`src/rtl/crossy_game_ctrl.sv`:
```
// crossy_game_ctrl: game sequencer for the VGA crossy-road design.
// Synchronizes and debounces the move button on frame ticks, runs the
// IDLE/PLAY/HIT/OVER game FSM, owns the score, and pulses `advance` once per
// accepted move.
// Optional feature macro: CROSSY_HISCORE_EN. When it is defined, a best-score
// register is built. When it is undefined, `hiscore` is tied to zero.
module crossy_game_ctrl #(
  parameter int DEBOUNCE_FRAMES = 3,
  parameter int HIT_FRAMES      = 60,
  parameter int FLASH_SHIFT     = 3
) (
  input  logic       clk,
  input  logic       reset,
  input  logic       frame_tick,
  input  logic       move_btn,
  input  logic       collision,
  output logic       advance,
  output logic       run,
  output logic [7:0] score,
  output logic [7:0] hiscore,
  output logic [1:0] state,
  output logic       flash
);

  localparam int DW = (DEBOUNCE_FRAMES > 1) ? $clog2(DEBOUNCE_FRAMES) : 1;
  localparam int HW = (HIT_FRAMES > 1) ? $clog2(HIT_FRAMES) : 1;
  localparam int FW = FLASH_SHIFT + 1;
  localparam logic [DW-1:0] DB_LAST  = DW'(DEBOUNCE_FRAMES - 1);
  localparam logic [HW-1:0] HIT_LAST = HW'(HIT_FRAMES - 1);

  typedef enum logic [1:0] {
    S_IDLE = 2'd0,
    S_PLAY = 2'd1,
    S_HIT  = 2'd2,
    S_OVER = 2'd3
  } state_t;

  // Input conditioning
  logic          r_sync0;
  logic          r_sync1;
  logic          r_btn_db;
  logic          r_btn_db_d;
  logic [DW-1:0] r_dcnt;
  logic          r_hit_pend;

  // Game state and registered outputs
  state_t        r_state;
  logic [HW-1:0] r_hcnt;
  logic [FW-1:0] r_fcnt;
  logic          r_advance;
  logic          r_run;
  logic [7:0]    r_score;
  logic          r_flash;

  // Combinational next values
  logic          w_press;
  logic          w_hit_now;
  state_t        w_state_nxt;
  logic [HW-1:0] w_hcnt_nxt;
  logic [FW-1:0] w_fcnt_nxt;
  logic [7:0]    w_score_nxt;
  logic          w_advance_nxt;
  logic          w_run_nxt;
  logic          w_flash_nxt;

  // A press is the single cycle after the debounced level rises; since btn_db
  // only changes on a frame tick, a press never coincides with a tick.
  assign w_press   = r_btn_db & ~r_btn_db_d;
  // Death is decided on the frame tick: either a collision latched earlier in
  // the frame or one that is present in the tick cycle itself.
  assign w_hit_now = frame_tick & (r_hit_pend | collision);

  // Two-flop synchronizer for the asynchronous button
  always_ff @(posedge clk) begin
    if (reset) begin
      r_sync0 <= 1'b0;
      r_sync1 <= 1'b0;
    end else begin
      r_sync0 <= move_btn;
      r_sync1 <= r_sync0;
    end
  end

  // Frame-rate debounce: a changed level must persist for DEBOUNCE_FRAMES ticks
  always_ff @(posedge clk) begin
    if (reset) begin
      r_btn_db   <= 1'b0;
      r_btn_db_d <= 1'b0;
      r_dcnt     <= '0;
    end else begin
      r_btn_db_d <= r_btn_db;
      if (frame_tick) begin
        if (r_sync1 == r_btn_db) begin
          r_dcnt <= '0;
        end else if (r_dcnt == DB_LAST) begin
          r_btn_db <= r_sync1;
          r_dcnt   <= '0;
        end else begin
          r_dcnt <= r_dcnt + 1'b1;
        end
      end
    end
  end

  // Sticky collision capture during PLAY, consumed by every frame tick
  always_ff @(posedge clk) begin
    if (reset) begin
      r_hit_pend <= 1'b0;
    end else if (frame_tick) begin
      r_hit_pend <= 1'b0;
    end else if (collision && (r_state == S_PLAY)) begin
      r_hit_pend <= 1'b1;
    end
  end

  // FSM state register
  always_ff @(posedge clk) begin
    if (reset) r_state <= S_IDLE;
    else       r_state <= w_state_nxt;
  end

  // FSM next-state logic
  always_comb begin
    w_state_nxt = r_state;
    case (r_state)
      S_IDLE:  if (w_press) w_state_nxt = S_PLAY;
      S_PLAY:  if (w_hit_now) w_state_nxt = S_HIT;
      S_HIT:   if (frame_tick && (r_hcnt == '0)) w_state_nxt = S_OVER;
      S_OVER:  if (w_press) w_state_nxt = S_IDLE;
      default: w_state_nxt = S_IDLE;
    endcase
  end

  // FSM output logic: next values for score, advance, counters and flash
  always_comb begin
    w_advance_nxt = 1'b0;
    w_score_nxt   = r_score;
    w_hcnt_nxt    = r_hcnt;
    w_fcnt_nxt    = r_fcnt;
    case (r_state)
      S_IDLE: begin
        if (w_press) w_score_nxt = 8'd0;
      end
      S_PLAY: begin
        if (w_hit_now) begin
          w_hcnt_nxt = HIT_LAST;
          w_fcnt_nxt = '0;
        end else if (w_press) begin
          w_advance_nxt = 1'b1;
          if (r_score != 8'hFF) w_score_nxt = r_score + 8'd1;
        end
      end
      S_HIT: begin
        if (frame_tick) begin
          w_fcnt_nxt = r_fcnt + 1'b1;
          if (r_hcnt != '0) w_hcnt_nxt = r_hcnt - 1'b1;
        end
      end
      default: ;
    endcase
    w_run_nxt   = (w_state_nxt == S_PLAY);
    w_flash_nxt = (w_state_nxt == S_HIT) ? w_fcnt_nxt[FLASH_SHIFT] : 1'b0;
  end

  // Registered outputs and HIT counters
  always_ff @(posedge clk) begin
    if (reset) begin
      r_advance <= 1'b0;
      r_run     <= 1'b0;
      r_score   <= 8'd0;
      r_flash   <= 1'b0;
      r_hcnt    <= '0;
      r_fcnt    <= '0;
    end else begin
      r_advance <= w_advance_nxt;
      r_run     <= w_run_nxt;
      r_score   <= w_score_nxt;
      r_flash   <= w_flash_nxt;
      r_hcnt    <= w_hcnt_nxt;
      r_fcnt    <= w_fcnt_nxt;
    end
  end

`ifdef CROSSY_HISCORE_EN
  logic [7:0] r_hiscore;

  // Best score is folded in on the edge that enters OVER; only reset clears it
  always_ff @(posedge clk) begin
    if (reset) begin
      r_hiscore <= 8'd0;
    end else if ((r_state == S_HIT) && (w_state_nxt == S_OVER) && (r_score > r_hiscore)) begin
      r_hiscore <= r_score;
    end
  end

  assign hiscore = r_hiscore;
`else
  assign hiscore = 8'd0;
`endif

  assign advance = r_advance;
  assign run     = r_run;
  assign score   = r_score;
  assign state   = r_state;
  assign flash   = r_flash;

endmodule

```
`config.mk`:
```
export PLATFORM = asap7
export DESIGN_NAME = crossy_game_ctrl
export DESIGN_NICKNAME = d
export VERILOG_FILES = /design/src/rtl/crossy_game_ctrl.sv
export SDC_FILE = /design/constraint.sdc
export NUM_CORES = 1
export LEC_CHECK = 0
export ABC_CLOCK_PERIOD_IN_PS = 240
export BUFFER_PORTS_ARGS = -buffer_cell BUFx4_ASAP7_75t_R
export CORE_MARGIN = 1
export CORE_UTILIZATION = 57
export CORNER = BC
export CTS_BUF_LIST = BUFx16f_ASAP7_75t_R
export CTS_CLUSTER_DIAMETER = 40
export DETAILED_ROUTE_END_ITERATION = 16
export PLACE_DENSITY = 0.86
export SLEW_MARGIN = 10
export SYNTH_ARGS = -nofsm -noshare
export SYNTH_HDL_FRONTEND = slang
export SYNTH_SLANG_ARGS = --single-unit
```
`constraint.sdc`:
```
# times in ps, capacitances in fF
create_clock -name clk -period 240 [get_ports clk]
set_input_delay 36 -clock clk [delete_from_list [all_inputs] [get_ports clk]]
set_output_delay 36 -clock clk [all_outputs]
set_load 2 [all_outputs]
```
==> summary.txt, run 1 <==
Placed design
  – Pre-CTS WS: 35.8 ps
  – Dpl hpwl: 297 µm
  – Area after DPL: 25.2 µm²
  – PortBufs: 17
  – GP Congestion: 0.513
  – Cells after DPL: 244

Cells and area
  – FF+latch area: 8.75 µm²
  – Antenna Cells: 0
  – Final instance area: 26.9 µm²
  – Footprint of the multi-input gates: 11.5 µm²
  – Finished Layout Cells: 251
  – Area grow syn2layout: 18.9%
  – Fraction of layout cells with a size suffix above 1: 0.298
  – Fillers: 203
  – Core Util, Final: 0.691
  – Post-layout nets: 210

Setup path
  – CP bufs+invs: 0
  – Worst path cell trace: OR5x1 -> OR5x1 -> NAND3x2 -> AO21x1 -> AO32x2
  – Worst Path Required: 260 ps
  – Critical path arrival: 223 ps
  – Critical path capture point type: register
  – Worst setup path endpoint: score[3]
  – Crit Path Category: register to register
  – Crit path largest cell delay: 46 ps
  – CP Launch Point: score[4]
  – Startpoint class of the critical path: register
  – R2R Setup Slk: 37 ps
  – Worst reg2reg path depth: 5
  – FF-to-FF End: score[3]
  – Top delay family on crit path: simple AND/OR/NAND/NOR gates
  – Instance count on the critical path: 5
  – R2r startpoint: score[4]
  – Most frequent cell on the critical path: OR5x1
  – Worst path slowest cell: DFFHQNx1
  – Crit-path max FO: 7

Die
  – Ports: 26
  – Die Height: 8.30 µm
  – Die area: 68.8 µm²
  – Core Area: 38.9 µm²
  – # rows: 23
  – Initial core utilization: 0.581
  – Chip width: 8.30 µm

STA
  – RSZ-0062 raised after global routing: false
  – Final hold vios: 0
  – Clock Skews: 2.08 ps
  – Final period util: 0.844
  – Crit path time final: 203 ps
  – Slew @ Worst Pin: 65.1 ps
  – Setup WS post-layout: 37.4 ps
  – Max-slew headroom: 0.796
  – Slew Limit Fails: 0
  – Setup-failing EPs final: 0
  – Hold WS: 23.3 ps
  – Fmax: 4940 MHz
  – Setup tns final: 0 ps

Yosys
  – Mapped cell area: 22.6 µm²
  – Post-synthesis simple-gate area fraction: 0.290
  – Avg Synthesized Cell Area: 0.122 µm²
  – Post-synth top flop: DFFHQNx1
  – Seq/Total Area, Yosys: 0.387
  – Largest family of logic cells by synthesized area: simple AND/OR/NAND/NOR gates
  – Synth async-reset ratio: 0
  – Post-synth top cells: DFFHQNx1 (30), INVx1 (30), AO21x1 (16)
  – Compound-Gate Fraction of Synth Area: 0.213
  – Ys Warns: 1
  – Post-synthesis xor/xnor area fraction: 0.00710
  – Number of synthesized register bits: 30
  – Post-synth top area share: 0.387
  – Synth unique cells: 33
  – Post-synthesis adder-cell area fraction: 0
  – Largest area contributor in the netlist: DFFHQNx1
  – Cells after Synth: 185
  – Synth area leaders: DFFHQNx1 (39%), AO21x1 (6.2%), INVx1 (5.8%)

Drt
  – Drt drc: 0
  – M2 WL: 141 µm
  – Top Layer Used: M5
  – Initial DRC count: 46
  – DRT Pass-1 Iters: 2
  – WL final: 402 µm
  – Via count: 1650
  – M3 wire length: 205 µm
  – Routed Antenna Nets: 0
  – DR vias/cell: 6.57
  – Drt wl/cell: 1.60 µm
  – Wire length on M4: 45 µm

Clock network
  – Clk pin slew, worst setup/hold paths: 7 ps
  – CTS tree: done
  – Hold-fix buffers, CTS: 0
  – CTS Buffer Depth: 2
  – Resized Gates After CTS: 0
  – Worst-Skew Late Latency: 31 ps
  – Num CTS Buffers: 5
  – Setup Fix Bufs, Post-CTS: 0
  – Htree depth: 2
  – CTS root buffer: BUFx16f
  – Clk sink count: 30

Power and ir drop
  – Worst vdd ir: 8.62 mV
  – Power Density: 17800 mW/mm²
  – Leakage: 18.0 nW
  – Power, Total: 479 µW

Worst hold path
  – Hold Path Class: primary input to register

GRT
  – Vias in the first global route: 1520
  – Total Routing Usage GR: 0.0779
  – First-pass GRT wire length: 684 µm
  – Grt total ovfl: 0
  – Largest net degree at the start of global routing: 15

Outcome
  – Status: completed

Run
  – Max-cap violation count: 0
layer usage:
layer / vias to the layer above / global-route usage
M1: 655 / -
M2: 882 / 0.160
M3: 99 / 0.161
M4: 14 / 0.0348
M5: 0 / 0.0237
M6: 0 / 0
M7: - / 0
worst register-to-register path: cells and delay by family, from the launching register on:
family / cells / stage delay, ps
AO/OA/AOI/OAI: 2 / 38
AND/OR/NAND/NOR: 3 / 108
flip-flops: 1 / 46
registers in the layout, indices dropped and copies added (netlist names):
register / cells
score: 8
r_hcnt: 6
r_fcnt: 4
r_dcnt: 2
state: 2
advance: 1
flash: 1
r_btn_db: 1
r_btn_db_d: 1
r_hit_pend: 1
r_sync0: 1
r_sync1: 1
run: 1
worst min path at each step:
stage	startpoint	end	slack, ps	cells after the start
after floorplan	r_sync0	r_sync1	33	1
after global placement	r_sync0	r_sync1	33	1
after detailed placement	r_sync0	r_sync1	34	1
after CTS	move_btn	r_sync0	24	2
after global routing	move_btn	r_sync0	23	2
final	move_btn	r_sync0	23	2
placed cells by master (no fill, tap or decap), types with 6 or more instances in the layout:
cell	instances
AND3x1	11
AO21x1	16
AND2x2	11
TIELOx1	8
DFFHQNx1	30
AND4x1	7
BUFx4	17
OA21x2	6
NOR2x1	10
NAND2x1	6
INVx1	32
report_power, final:
part | internal, mW | switching, mW | total [mW] | leakage [nW]
logic | 0.00471 | 0.00944 | 0.0142 | 11.4
clock network | 0.191 | 0.0822 | 0.273 | 1.66
registers | 0.191 | 0.000551 | 0.192 | 4.94
area by class of cell:
cell class                      instances  share of cell area
Multi-Input combinational cell        111               0.429
Sequential cell                        30               0.326
Timing Repair Buffer                   19              0.0711
Clock buffer                            5              0.0597
Tap cell                               46              0.0499
Inverter                               30              0.0488
Tie cell                                8              0.0130
Clock inverter                          2             0.00326
logic make-up after synthesis:
family	count (synthesis)
AND/OR/NAND/NOR	67
AO/OA/AOI/OAI	43
buffers and inverters	43
flip-flops	30
XOR/XNOR	1
other	1
Power figures use the tool's default switching activity.
==> run 2: changes to the inputs <==
--- a/config.mk
+++ b/config.mk
@@ -5,10 +5,11 @@
 export SDC_FILE = /design/constraint.sdc
 export NUM_CORES = 1
 export LEC_CHECK = 0
-export ABC_CLOCK_PERIOD_IN_PS = 240
+export ABC_AREA = 1
+export ABC_CLOCK_PERIOD_IN_PS = 205
 export BUFFER_PORTS_ARGS = -buffer_cell BUFx4_ASAP7_75t_R
 export CORE_MARGIN = 1
-export CORE_UTILIZATION = 57
+export CORE_UTILIZATION = 58
 export CORNER = BC
 export CTS_BUF_LIST = BUFx16f_ASAP7_75t_R
 export CTS_CLUSTER_DIAMETER = 40
==> constraint.sdc (replaced) <==
# times in ps, capacitances in fF
create_clock -name clk -period 205 [get_ports clk]
set_input_delay 30.75 -clock clk [delete_from_list [all_inputs] [get_ports clk]]
set_output_delay 30.75 -clock clk [all_outputs]
set_load 2 [all_outputs]
==> summary.txt, run 2 <==
Power and ir drop
  – Switch Pwr: 122 µW (was 92.2 µW)
  – Worst vdd ir: 5.74 mV (was 8.62 mV)
  – Part of the power in combinational logic: 0.031 (was 0.030)
  – Power Density: 19900 mW/mm² (was 17800 mW/mm²)
  – Reg power frac: 0.362 (was 0.401)
  – Clock power frac: 0.607 (was 0.570)
  – Design internal power: 498 µW (was 387 µW)
  – Leakage: 20.4 nW (was 18.0 nW)
  – Net Sw Frac: 0.196 (was 0.192)

Drt
  – Initial DRC count: 7 (was 46)
  – DR vias/cell: 5.77 (was 6.57)
  – Routed Antenna Nets: 0 (unchanged)
  – M2 WL: 154 µm (was 141 µm)
  – Drt wl/cell: 1.41 µm (was 1.60 µm)
  – Via count: 1680 (was 1650)
  – WL final: 409 µm (was 402 µm)
  – Drt drc: 0 (unchanged)
  – M3 wire length: 210 µm (was 205 µm)
  – Wire length on M4: 27 µm (was 45 µm)
  – DRT Pass-1 Iters: 4 (was 2)

Setup path
  – Startpoint class of the critical path: register (unchanged)
  – Worst Path Required: 231 ps (was 260 ps)
  – Crit-path max FO: 9 (was 7)
  – Crit Path Category: register to register (unchanged)
  – CP Launch Point: state[1] (was score[4])
  – Critical path arrival: 216 ps (was 223 ps)
  – R2r startpoint: state[1] (was score[4])
  – Critical path capture point type: register (unchanged)

STA
  – Clock Skews: 1.75 ps (was 2.08 ps)
  – Final hold vios: 0 (unchanged)
  – Hold WS: 18.2 ps (was 23.3 ps)
  – Setup-failing EPs final: 0 (unchanged)
  – Setup tns final: 0 ps (unchanged)
  – RSZ-0062 raised after global routing: false (unchanged)
  – Setup WS post-layout: 14.4 ps (was 37.4 ps)
  – Max-slew headroom: 0.801 (was 0.796)
  – Crit path time final: 191 ps (was 203 ps)
  – Slew @ Worst Pin: 63.5 ps (was 65.1 ps)
  – Fmax: 5250 MHz (was 4940 MHz)
  – Final period util: 0.930 (was 0.844)
  – Slew Limit Fails: 0 (unchanged)

Die
  – Core Area: 43.4 µm² (was 38.9 µm²)
  – Die area: 76.1 µm² (was 68.8 µm²)
  – Die Height: 8.72 µm (was 8.30 µm)
  – Initial core utilization: 0.604 (was 0.581)
  – Chip width: 8.72 µm (was 8.30 µm)
  – Ports: 26 (unchanged)
  – # rows: 24 (was 23)

Cells and area
  – Antenna Cells: 0 (unchanged)
  – Fraction of layout cells with a size suffix above 1: 0.284 (was 0.298)
  – Max reg flops: 8 (unchanged)
  – Area grow syn2layout: 19.0% (was 18.9%)
  – Final instance area: 31.2 µm² (was 26.9 µm²)
  – Post-layout nets: 247 (was 210)
  – Commonest cells after routing, fill and taps aside: NAND2x1 (30), DFFHQNx1 (30), INVx1 (29), NOR2x1 (27), AOI21x1 (19) (was INVx1 (32), DFFHQNx1 (30), BUFx4 (17), AO21x1 (16))

Clock network
  – Clk sink count: 30 (unchanged)
  – Hold-fix buffers, CTS: 0 (unchanged)
  – Num CTS Buffers: 5 (unchanged)
  – CTS Buffer Depth: 2 (unchanged)
  – Htree depth: 2 (unchanged)
  – CTS tree: done (unchanged)
  – CTS root buffer: BUFx16f (unchanged)
  – Setup Fix Bufs, Post-CTS: 0 (unchanged)
  – Worst-Skew Late Latency: 31 ps (about the same)
  – Clk pin slew, worst setup/hold paths: 8 ps (was 7 ps)
  – Resized Gates After CTS: 0 (unchanged)

GRT
  – Largest net degree at the start of global routing: 17 (was 15)
  – Grt total ovfl: 0 (unchanged)
  – Total Routing Usage GR: 0.0744 (was 0.0779)
  – First-pass GRT wire length: 730 µm (was 684 µm)
  – Vias in the first global route: 1721 (was 1520)

Yosys
  – Cells after Synth: 218 (was 185)
  – Synth unique cells: 28 (was 33)
  – Post-synth top cells: DFFHQNx1 (30), NAND2x1 (30), INVx1 (29), NOR2x1 (27), AOI21x1 (19) (was DFFHQNx1 (30), INVx1 (30), AO21x1 (16))
  – Number of synthesized register bits: 30 (unchanged)
  – Seq/Total Area, Yosys: 0.334 (was 0.387)
  – Avg Synthesized Cell Area: 0.120 µm² (was 0.122 µm²)
  – Synth async-reset ratio: 0 (unchanged)
  – Ys Warns: 1 (unchanged)
  – Largest area contributor in the netlist: DFFHQNx1 (unchanged)
  – Post-synth top area share: 0.334 (was 0.387)
  – Post-synth top flop: DFFHQNx1 (unchanged)
  – Synth area leaders: DFFHQNx1 (33%), NAND2x1 (10%), NOR2x1 (9.0%) (was DFFHQNx1 (39%), AO21x1 (6.2%), INVx1 (5.8%))
  – Mapped cell area: 26.2 µm² (was 22.6 µm²)

Worst hold path
  – Worst hold start: move_btn (unchanged)
  – Hold Path Class: primary input to register (unchanged)

Placed design
  – PortBufs: 17 (unchanged)
  – GP Congestion: 0.533 (was 0.513)
  – Area after DPL: 29.2 µm² (was 25.2 µm²)
  – Dpl hpwl: 318 µm (was 297 µm)
  – Pre-CTS WS: 14.2 ps (was 35.8 ps)

Run
  – Max-cap violation count: 0 (unchanged)

Outcome
  – Status: completed (unchanged)
-- run 2: cell count changes after synthesis, sizes merged, moves of 7 or more --
cell | previous run | this run
OAI21 | 3 | 10
NAND2 | 6 | 33
OR3 | 7 | 0
AOI21 | 3 | 19
AND3 | 14 | 7
AO21 | 16 | 4
NOR2 | 10 | 31
-- run 2: final cells by class --
cell class / count / area [µm²]
Sequential cell: 30 / 8.75
Tie cell: 8 / 0.350
Fill cell: 229 / 12.2
Multi-Input combinational cell: 141 / 14.8
Clock buffer: 6 / 1.92
Clock inverter: 2 / 0.117
Tap cell: 48 / 1.40
Timing Repair Buffer: 23 / 2.26
Inverter: 33 / 1.62
-- run 2: metal layers --
| layer | vias to the layer above | GRT usage | share of wire |
|---|---|---|---|
| M7 | - | 0 | 0 |
| M6 | 0 | 0 | 0 |
| M5 | 0 | 0.0286 | 0.039 |
| M4 | 23 | 0.0257 | 0.066 |
| M3 | 71 | 0.159 | 0.51 |
| M2 | 872 | 0.146 | 0.38 |
| M1 | 714 | - | - |
-- run 2: final timing paths --
| check | to | slack (ps) | depth (start not counted) |
|---|---|---|---|
| setup / recovery | r_hcnt[3] | 14 | 7 |
| hold / removal | r_sync0 | 18 | 2 |
| setup reg to reg | r_hcnt[3] | 14 | 7 |
| hold reg to reg | r_sync1 | 35 | 1 |
-- run 2: through the flow --
step            util  cells  total power [mW]
4_1_cts        0.719    291             0.622
3_5_place_dp   0.672    283             0.248
2_1_floorplan      -    225             0.248
5_1_grt        0.719    291             0.632
3_3_place_gp   0.672    283             0.248
6_report       0.719    291             0.620
-- run 2: kinds of logic after synthesis --
logic type,after synthesis,share of synthesized area
buffers and inverters,46,0.101
xor gates and xnor gates,5,0.0306
and+or+nand+nor,93,0.350
other,1,0.00167
DFF,30,0.334
AOI/OAI and AO/OA,43,0.183
-- run 2: power by group through the flow --
| stage | registers, mW | logic [mW] | clock network (mW) |
|---|---|---|---|
| 4_1_cts | 0.224 | 0.0192 | 0.378 |
| 3_5_place_dp | 0.229 | 0.0192 | 0 |
| 3_3_place_gp | 0.229 | 0.0191 | 0 |
| 5_1_grt | 0.224 | 0.0203 | 0.387 |
| 2_1_floorplan | 0.229 | 0.0191 | 0 |
| 6_report | 0.224 | 0.0192 | 0.376 |
-- run 2: worst max-delay path, stage by stage (launching register included) --
cell and delay [ps]:
DFFHQNx1 57, NAND2x2 28, INVx6 10, NAND3x2 18
NAND2x2 16, NAND2x2 23, AND2x2 21, NOR2x2 8
==> run 3: changes to the inputs <==
--- a/config.mk
+++ b/config.mk
@@ -15,6 +15,7 @@
 export CTS_CLUSTER_DIAMETER = 40
 export DETAILED_ROUTE_END_ITERATION = 16
 export PLACE_DENSITY = 0.86
+export RECOVER_POWER = 25
 export SLEW_MARGIN = 10
 export SYNTH_ARGS = -nofsm -noshare
 export SYNTH_HDL_FRONTEND = slang
==> summary.txt, run 3 (synthesis gave the netlist of run 2 again) <==
Cells and area
  – Antenna Cells: 0 (unchanged)
  – Post-layout nets: 247 (unchanged)
  – Core Util, Final: 0.718 (was 0.719)
  – Commonest cells after routing, fill and taps aside: NAND2x1 (30), DFFHQNx1 (30), INVx1 (29), NOR2x1 (27), AOI21x1 (19) (unchanged)
  – Max reg flops: 8 (unchanged)
  – Fraction of layout cells with a size suffix above 1: 0.284 (unchanged)
  – Area grow syn2layout: 18.8% (was 19.0%)

STA
  – Crit path time final: 191 ps (about the same)
  – Final hold vios: 0 (unchanged)
  – Slew Limit Fails: 0 (unchanged)
  – Fmax: 5230 MHz (was 5250 MHz)
  – Setup tns final: 0 ps (unchanged)
  – Slew @ Worst Pin: 73.2 ps (was 63.5 ps)
  – Setup WS post-layout: 14.0 ps (was 14.4 ps)
  – Final period util: 0.932 (was 0.930)
  – RSZ-0062 raised after global routing: false (unchanged)
  – Clock Skews: 1.97 ps (was 1.75 ps)
  – Hold WS: 18.3 ps (was 18.2 ps)
  – Max-slew headroom: 0.771 (was 0.801)
  – Setup-failing EPs final: 0 (unchanged)

Outcome
  – Status: completed (unchanged)

Die
  – Chip width: 8.72 µm (unchanged)
  – # rows: 24 (unchanged)
  – Die Height: 8.72 µm (unchanged)
  – Initial core utilization: 0.604 (unchanged)
  – Ports: 26 (unchanged)
  – Core Area: 43.4 µm² (unchanged)
  – Die area: 76.1 µm² (unchanged)

Placed design
  – Dpl hpwl: 318 µm (unchanged)
  – PortBufs: 17 (unchanged)
  – Pre-CTS WS: 14.2 ps (unchanged)
  – GP Congestion: 0.533 (unchanged)

Setup path
  – Worst reg2reg path depth: 7 (unchanged)
  – Crit-path max FO: 8 (was 9)
  – Crit Path Category: register to register (unchanged)
  – Critical path arrival: 209 ps (was 216 ps)
  – Critical path capture point type: register (unchanged)
  – FF-to-FF End: score[1] (was r_hcnt[3])
  – R2R Setup Slk: 14 ps (about the same)
  – Startpoint class of the critical path: register (unchanged)
  – Worst Path Required: 223 ps (was 231 ps)
  – R2r startpoint: state[0] (was state[1])

Clock network
  – Hold-fix buffers, CTS: 0 (unchanged)
  – CTS root buffer: BUFx16f (unchanged)
  – Num CTS Buffers: 5 (unchanged)
  – CTS Buffer Depth: 2 (unchanged)
  – Setup Fix Bufs, Post-CTS: 0 (unchanged)
  – Resized Gates After CTS: 0 (unchanged)
  – CTS tree: done (unchanged)
  – Clk sink count: 30 (unchanged)
  – Htree depth: 2 (unchanged)
  – Clk pin slew, worst setup/hold paths: 8 ps (about the same)
  – Worst-Skew Late Latency: 31 ps (about the same)

Drt
  – Initial DRC count: 7 (unchanged)
  – DR vias/cell: 5.77 (unchanged)
  – Drt drc: 0 (unchanged)
  – Via count: 1680 (unchanged)
  – Drt wl/cell: 1.40 µm (was 1.41 µm)
  – WL final: 408 µm (was 409 µm)
  – Wire length on M4: 28 µm (was 27 µm)
  – M2 WL: 154 µm (unchanged)
  – M3 wire length: 209 µm (was 210 µm)
  – Routed Antenna Nets: 0 (unchanged)
  – DRT Pass-1 Iters: 4 (unchanged)

GRT
  – Total Routing Usage GR: 0.0744 (unchanged)
  – Largest net degree at the start of global routing: 17 (unchanged)
  – Grt total ovfl: 0 (unchanged)
  – Vias in the first global route: 1721 (unchanged)
  – First-pass GRT wire length: 730 µm (unchanged)

Power and ir drop
  – Design internal power: 498 µW (about the same)
  – Switch Pwr: 122 µW (about the same)
  – Reg power frac: 0.362 (about the same)
  – Net Sw Frac: 0.197 (was 0.196)
  – Power, Total: 620 µW (about the same)
  – Part of the power in combinational logic: 0.030 (was 0.031)
  – Leakage: 20.4 nW (about the same)
  – Power Density: 19900 mW/mm² (about the same)
  – Worst vdd ir: 5.74 mV (about the same)
  – Clock power frac: 0.608 (was 0.607)

Worst hold path
  – WHS Endpoint: r_sync0 (unchanged)
  – Worst hold start: move_btn (unchanged)
  – Hold Path Class: primary input to register (unchanged)
  – Hold depth: 2 (unchanged)

Run
  – Max-cap violation count: 0 (unchanged)
-- run 3: cell type report --
class | count | area (µm²)
clock buffer | 6 | 1.92
clock inverter | 2 | 0.117
fill | 231 | 12.2
inverter | 33 | 1.62
multi-input combinational | 141 | 14.8
sequential | 30 | 8.75
tap | 48 | 1.40
tie | 8 | 0.350
timing repair buffer | 23 | 2.23
-- run 3: worst max path at each step --
stage	depth (start not counted)	end	startpoint	slack [ps]
6_report	7	score[1]	state[0]	14
5_1_grt	7	score[6]	state[0]	8
4_1_cts	7	score[1]	state[0]	16
3_5_place_dp	7	r_hcnt[4]	state[1]	14
3_3_place_gp	7	r_hcnt[3]	state[1]	19
2_1_floorplan	8	r_hcnt[1]	state[0]	18
-- run 3: worst max-delay path, cell delays in order, from the launching register on --
cell	delay, ps
DFFHQNx1	52
INVx5	14
NAND2x2	13
AOI21x1	19
NOR2x1	17
AOI21x1	35
NAND2x1	14
AOI21x1	10
-- run 3: metal layers --
layer | up-vias | part of all wire | GRT usage
M1 | 714 | - | -
M2 | 868 | 0.38 | 0.146
M3 | 75 | 0.51 | 0.159
M4 | 23 | 0.069 | 0.0257
M5 | 0 | 0.039 | 0.0286
M6 | 0 | 0 | 0
M7 | - | 0 | 0
-- run 3: metrics by stage --
step	cell area (µm²)	std cells
3_3_place_gp	29.2	283
5_1_grt	31.2	291
3_5_place_dp	29.2	283
4_1_cts	31.2	291
6_report	31.2	291
2_1_floorplan	26.5	225
-- run 3: power groups by stage --
stage | Sequential (mW) | Clock [mW] | Combinational, mW
floorplan | 0.229 | 0 | 0.0191
global placement | 0.229 | 0 | 0.0191
detailed placement | 0.229 | 0 | 0.0192
CTS | 0.224 | 0.378 | 0.0192
global route | 0.224 | 0.387 | 0.0199
finish | 0.224 | 0.377 | 0.0189
